`config.mk`:
```
export PLATFORM = asap7
export DESIGN_NAME = fetch_unit
export DESIGN_NICKNAME = d
export VERILOG_FILES = /design/src/rtl/cpu_pkg.sv /design/src/rtl/npc_calc.sv /design/src/rtl/fetch_unit.sv
export SDC_FILE = /design/constraint.sdc
export NUM_CORES = 1
export LEC_CHECK = 0
export ABC_AREA = 1
export BUFFER_PORTS_ARGS = -buffer_cell BUFx4_ASAP7_75t_R
export CAP_MARGIN = 20
export CORE_ASPECT_RATIO = 1.2
export CORE_MARGIN = 1.5
export CORE_UTILIZATION = 40
export CORNER = WC
export CTS_CLUSTER_SIZE = 28
export DETAILED_ROUTE_END_ITERATION = 10
export PLACE_DENSITY = 0.6
export SLEW_MARGIN = 30
export SYNTH_ARGS = -nofsm -noshare
export SYNTH_HDL_FRONTEND = slang
export SYNTH_SLANG_ARGS = --single-unit
```
`constraint.sdc`:
```
# times in ps, capacitances in fF
create_clock -name clk -period 1370 [get_ports clk]
set_input_delay 274 -clock clk [delete_from_list [all_inputs] [get_ports clk]]
set_output_delay 274 -clock clk [all_outputs]
set_load 3 [all_outputs]
```
`src/rtl/cpu_pkg.sv`:
```
// Shared definitions for the multicycle CPU: next-PC select codes,
// fetch FSM states and reset defaults.
package cpu_pkg;

   typedef enum logic [1:0] {
      NPC_SEQ = 2'b00,
      NPC_BR  = 2'b01,
      NPC_J   = 2'b10,
      NPC_JR  = 2'b11
   } npc_sel_e;

   typedef enum logic [1:0] {
      ST_IDLE  = 2'b00,
      ST_FETCH = 2'b01,
      ST_DONE  = 2'b10
   } fetch_state_e;

   localparam logic [31:0] RESET_PC_DEFAULT = 32'h0000_3000;
   localparam int          IM_LAT_DEFAULT   = 1;

endpackage

```
`src/rtl/npc_calc.sv`:
```
// Combinational next-PC selection: sequential, branch, jump and register jump,
// plus a flag for a register-jump target that is not word aligned.
module npc_calc
   import cpu_pkg::*;
(
   input  logic [31:0] pc,
   input  npc_sel_e    npc_sel,
   input  logic        br_taken,
   input  logic [15:0] imm16,
   input  logic [25:0] target26,
   input  logic [31:0] rs_val,
   output logic [31:0] npc,
   output logic        misalign
);

   logic [31:0] br_off;

   // Branch offset is counted in words, so sign-extend and scale by 4.
   assign br_off = {{14{imm16[15]}}, imm16, 2'b00};

   // NOTE: every output of a combinational block gets a default first,
   // otherwise an unassigned path infers a latch.
   always_comb begin
      npc      = pc;
      misalign = 1'b0;
      case (npc_sel)
         NPC_SEQ: npc = pc + 32'd4;
         NPC_BR:  if (br_taken) npc = pc + br_off;
         NPC_J:   npc = {pc[31:28], target26, 2'b00};
         NPC_JR: begin
            npc      = {rs_val[31:2], 2'b00};
            misalign = |rs_val[1:0];
         end
         default: npc = pc;
      endcase
   end

endmodule

```
`src/rtl/fetch_unit.sv`:
```
// Instruction-fetch stage: owns the PC, drives the instruction memory word
// address from a latched fetch address and captures the returned word into IR.
module fetch_unit
   import cpu_pkg::*;
#(
   parameter logic [31:0] RESET_PC = RESET_PC_DEFAULT,
   parameter int          IM_LAT   = IM_LAT_DEFAULT
) (
   input  logic        clk,
   input  logic        rst,
   input  logic        fetch_req,
   input  logic        pc_wr,
   input  logic [1:0]  npc_sel,
   input  logic        br_taken,
   input  logic [15:0] imm16,
   input  logic [25:0] target26,
   input  logic [31:0] rs_val,
   output logic [9:0]  im_addr,
   input  logic [31:0] im_dout,
   output logic [31:0] ir,
   output logic [31:0] pc,
   output logic        busy,
   output logic        fetch_done,
   output logic        addr_err,
   output logic [31:0] instr_cnt
);

   localparam int             LAT_W    = (IM_LAT > 1) ? $clog2(IM_LAT) : 1;
   localparam logic [LAT_W-1:0] LAT_LAST = LAT_W'(IM_LAT - 1);

   fetch_state_e     state_q, state_d;
   logic [LAT_W-1:0] lat_cnt_q, lat_cnt_d;
   logic [9:0]       fa_q, fa_d;
   logic [31:0]      pc_q, pc_d;
   logic [31:0]      ir_q, ir_d;
   logic [31:0]      cnt_q, cnt_d;
   logic             err_q, err_d;
   logic             done_q, done_d;
   logic [31:0]      npc;
   logic             misalign;
   logic             capture;

   npc_calc u_npc_calc (
      .pc       (pc_q),
      .npc_sel  (npc_sel_e'(npc_sel)),
      .br_taken (br_taken),
      .imm16    (imm16),
      .target26 (target26),
      .rs_val   (rs_val),
      .npc      (npc),
      .misalign (misalign)
   );

   always_comb begin
      state_d   = state_q;
      lat_cnt_d = lat_cnt_q;
      fa_d      = fa_q;
      pc_d      = pc_q;
      ir_d      = ir_q;
      cnt_d     = cnt_q;
      err_d     = err_q;
      done_d    = 1'b0;
      capture   = 1'b0;

      case (state_q)
         ST_IDLE: begin
            if (fetch_req) begin
               fa_d      = pc_q[11:2];
               lat_cnt_d = '0;
               state_d   = ST_FETCH;
            end
         end
         ST_FETCH: begin
            if (lat_cnt_q == LAT_LAST) begin
               capture = 1'b1;
               state_d = ST_DONE;
            end else begin
               lat_cnt_d = lat_cnt_q + 1'b1;
            end
         end
         ST_DONE: begin
            done_d  = 1'b1;
            state_d = ST_IDLE;
         end
         default: state_d = ST_IDLE;
      endcase

      if (capture) begin
         ir_d  = im_dout;
         cnt_d = cnt_q + 32'd1;
         pc_d  = pc_q + 32'd4;
      end

      // A control-FSM PC write overrides the post-fetch increment.
      if (pc_wr) begin
         pc_d = npc;
         if (misalign) err_d = 1'b1;
      end
   end

   // NOTE: sequential state uses non-blocking assignments so every flop
   // samples the pre-edge values regardless of statement order.
   // NOTE: all control and datapath registers here are reset; there is no
   // memory array in this block that would need to be left unreset.
   always_ff @(posedge clk or negedge rst) begin
      if (!rst) begin
         state_q   <= ST_IDLE;
         lat_cnt_q <= '0;
         fa_q      <= RESET_PC[11:2];
         pc_q      <= RESET_PC;
         ir_q      <= '0;
         cnt_q     <= '0;
         err_q     <= 1'b0;
         done_q    <= 1'b0;
      end else begin
         state_q   <= state_d;
         lat_cnt_q <= lat_cnt_d;
         fa_q      <= fa_d;
         pc_q      <= pc_d;
         ir_q      <= ir_d;
         cnt_q     <= cnt_d;
         err_q     <= err_d;
         done_q    <= done_d;
      end
   end

   // The memory address comes only from the latched fetch address.
   assign im_addr    = fa_q;
   assign ir         = ir_q;
   assign pc         = pc_q;
   assign busy       = (state_q == ST_FETCH);
   assign fetch_done = done_q;
   assign addr_err   = err_q;
   assign instr_cnt  = cnt_q;

endmodule

```
==> flow_summary.ini <==
[clocking]
clock_latency_ps = 103
ctsResizeCount = 0
cts.reportedPaths.clkPinSlew_ps = 48
cts_sinks = 108
numCtsBuffers = 9
ctsHoldBuffers = 0
cts-root-buf = BUFx4
clockBufferDepth = 2
cts_setup_buffers = 0
cts_tree = done
htreeDepth = 3

[sta]
tightestPinTransition_ps = 189.3
tns_ps = 0
slew_headroom = 0.4084
setup_violations = 0
slew_viol_final = 0
period_share = 0.5427
rsz0062_at_grt = no
hold_viol = 0
skew_ps = 9.143
fin_crit_ps = 743.6
max_freq_mhz = 1345
whs_ps = 86.21

[routing]
wl_m3_mm = 1.756
dr.first_iter.drc_count = 217
avgViaCountPerCell = 6.759
antenna_left = 0
num_vias = 10480
wl_m4_um = 297
firstDrtPassIters = 4
wirelength_m2_mm = 1.466
wl_per_cell_um = 2.348
drt-total-wl_mm = 3.640
drc = 0

[place]
place_congestion = 0.5902
place_area_um2 = 166.3
io_buffers = 219
dp_cells = 1533
place_hpwl_mm = 2.990

[logic_synthesis]
synth_most_common_cell = INVx1
synth_area_um2 = 138.4
ys_seq_area_frac = 0.2958
synth_top_area_frac = 0.2958
syn_inst = 1095
synth.largest_area_cell = DFFASRHQNx1
ys_async_sr_fraction = 1.000
yosys-top-cells-count = INVx1, DFFASRHQNx1, AO21x1
yosysWarnings = 1
synth.avg_cell_area_um2 = 0.1264
ys_ff_latch = 108
ys_top_cells_by_area = DFFASRHQNx1, XOR2x2, AOI21x1
synth_cell_types = 48
synthFlopType = DFFASRHQNx1

[critical_path]
crit_required_ps = 1445
cp_data_arrival_time_ps = 819
path_class = in -> reg
cp_max_fo = 16
crit_path_end_kind = register
startpoint = npc_sel[0]
r2r_start = pc[2]
start_kind = input port

[min_path]
hold_start = instr_cnt[5]
holdCritPathClass = reg -> reg

[layout]
final_area_um2 = 168.5
fin_nets = 1510
final_cells = 1550
fillers = 1902
drive_gt1_frac = 0.3464
antenna_cells = 0
areaGrowthSynthToFinish_pct = 21.79

[job]
cap_viol_max_count = 0

[floorplan]
rows = 75
core_area_um2 = 343.4
dieWidth_um = 19.98
start_util = 0.4031
fp.dieArea_um2 = 467.0
io_pins = 222
dieHeight_um = 23.38

[power]
powerDensity_nw_per_um2 = 2223
p_leak_nw = 1779
peakVddDrop_v = 0.0006886

[global_routing]
grt_pass1_vias = 9478
grt.total_usage = 0.09341
grt_max_degree = 67
grt_pass1_wl_mm = 5.511
grt_overflow_total = 0

[run_status]
status = completed
-- cells in the final DEF (no fill, tap or decap), drive strengths merged, types with 3 or more instances in the layout --
cell type	count
AO22	11
AOI22	6
BUF	245
OR2	7
XNOR2	19
AND2	37
INV	172
AND3	50
OR3	12
OA21	31
AO21	96
NOR2	105
OAI22	3
OR4	8
AND4	6
DFFASRHQN	108
AO221	13
NAND3	7
AOI21	84
TIEHI	108
XOR2	67
OAI21	81
NAND2	113
-- state kept, by name (all words and copies together) (netlist names) --
| signal | flops |
|---|---|
| pc | 30 |
| fetch_done | 1 |
| ir | 32 |
| im_addr | 10 |
| instr_cnt | 32 |
| state_q | 2 |
| addr_err | 1 |
-- logic make-up (layout without fill, tap and decap cells) --
logic type                 Yosys count  in the layout  share of synthesized area
buffers and inverters              220            417                    0.09218
and+or+nand+nor                    350            350                     0.2503
other                                2            110                  0.0006321
DFF                                108            108                     0.2958
AOI/OAI and AO/OA                  327            327                     0.2584
adders and majority gates            2              2                   0.002423
xor gates and xnor gates            86             86                     0.1002
-- final cells by class --
cell class	count	area, um^2	share of cell area
tie	110	4.811	0.02855
clock inverter	3	0.3353	0.001990
tap	150	4.374	0.02595
sequential	108	40.94	0.2429
multi-input combinational	765	84.62	0.5021
timing repair buffer	233	24.06	0.1427
inverter	169	8.004	0.04749
clock buffer	12	1.400	0.008304
-- layer usage --
metal | GRT usage | part of all wire | vias up
M7 | 0 | 0 | -
M6 | 0 | 0 | 0
M5 | 0.02681 | 0.033 | 2
M4 | 0.02681 | 0.082 | 106
M3 | 0.1881 | 0.48 | 504
M2 | 0.2135 | 0.40 | 5834
M1 | - | - | 4030
-- path summary, 6_finish.rpt --
check | endpoint | slack (ps) | depth (start not counted)
max in group asynchronous | pc[13] | 940 | 4
setup / recovery | pc[6] | 626 | 10
min in group asynchronous | ir[27] | 164 | 1
hold reg to reg | instr_cnt[5] | 86 | 1
hold / removal | instr_cnt[5] | 86 | 1
setup reg to reg | pc[20] | 774 | 13
-- per-stage QoR --
| stage | setup WS [ps] | utilization | power, mW |
|---|---|---|---|
| finish | 626.4 | 0.4909 | 0.3747 |
| CTS | 636.7 | 0.4893 | 0.3769 |
| global route | 613.3 | 0.4909 | 0.3910 |
| floorplan | 703.5 | - | 0.2795 |
| global placement | 520.4 | 0.4831 | 0.3345 |
| detailed placement | 520.9 | 0.4842 | 0.3356 |
-- critical path, stage by stage --
cell and delay, ps:
BUFx4 31, INVx2 17, NOR2x2 63, INVx2 99, OR3x1 66, OA21x2 31, INVx2 66, BUFx2 86
AO21x1 38, OA22x2 33
-- power by group --
group | switching [mW] | internal [mW] | leakage [nW]
logic | 0.128 | 0.102 | 1510
clock network | 0.0256 | 0.0160 | 30.3
registers | 0.0176 | 0.0835 | 239
Power figures use the tool's default switching activity.
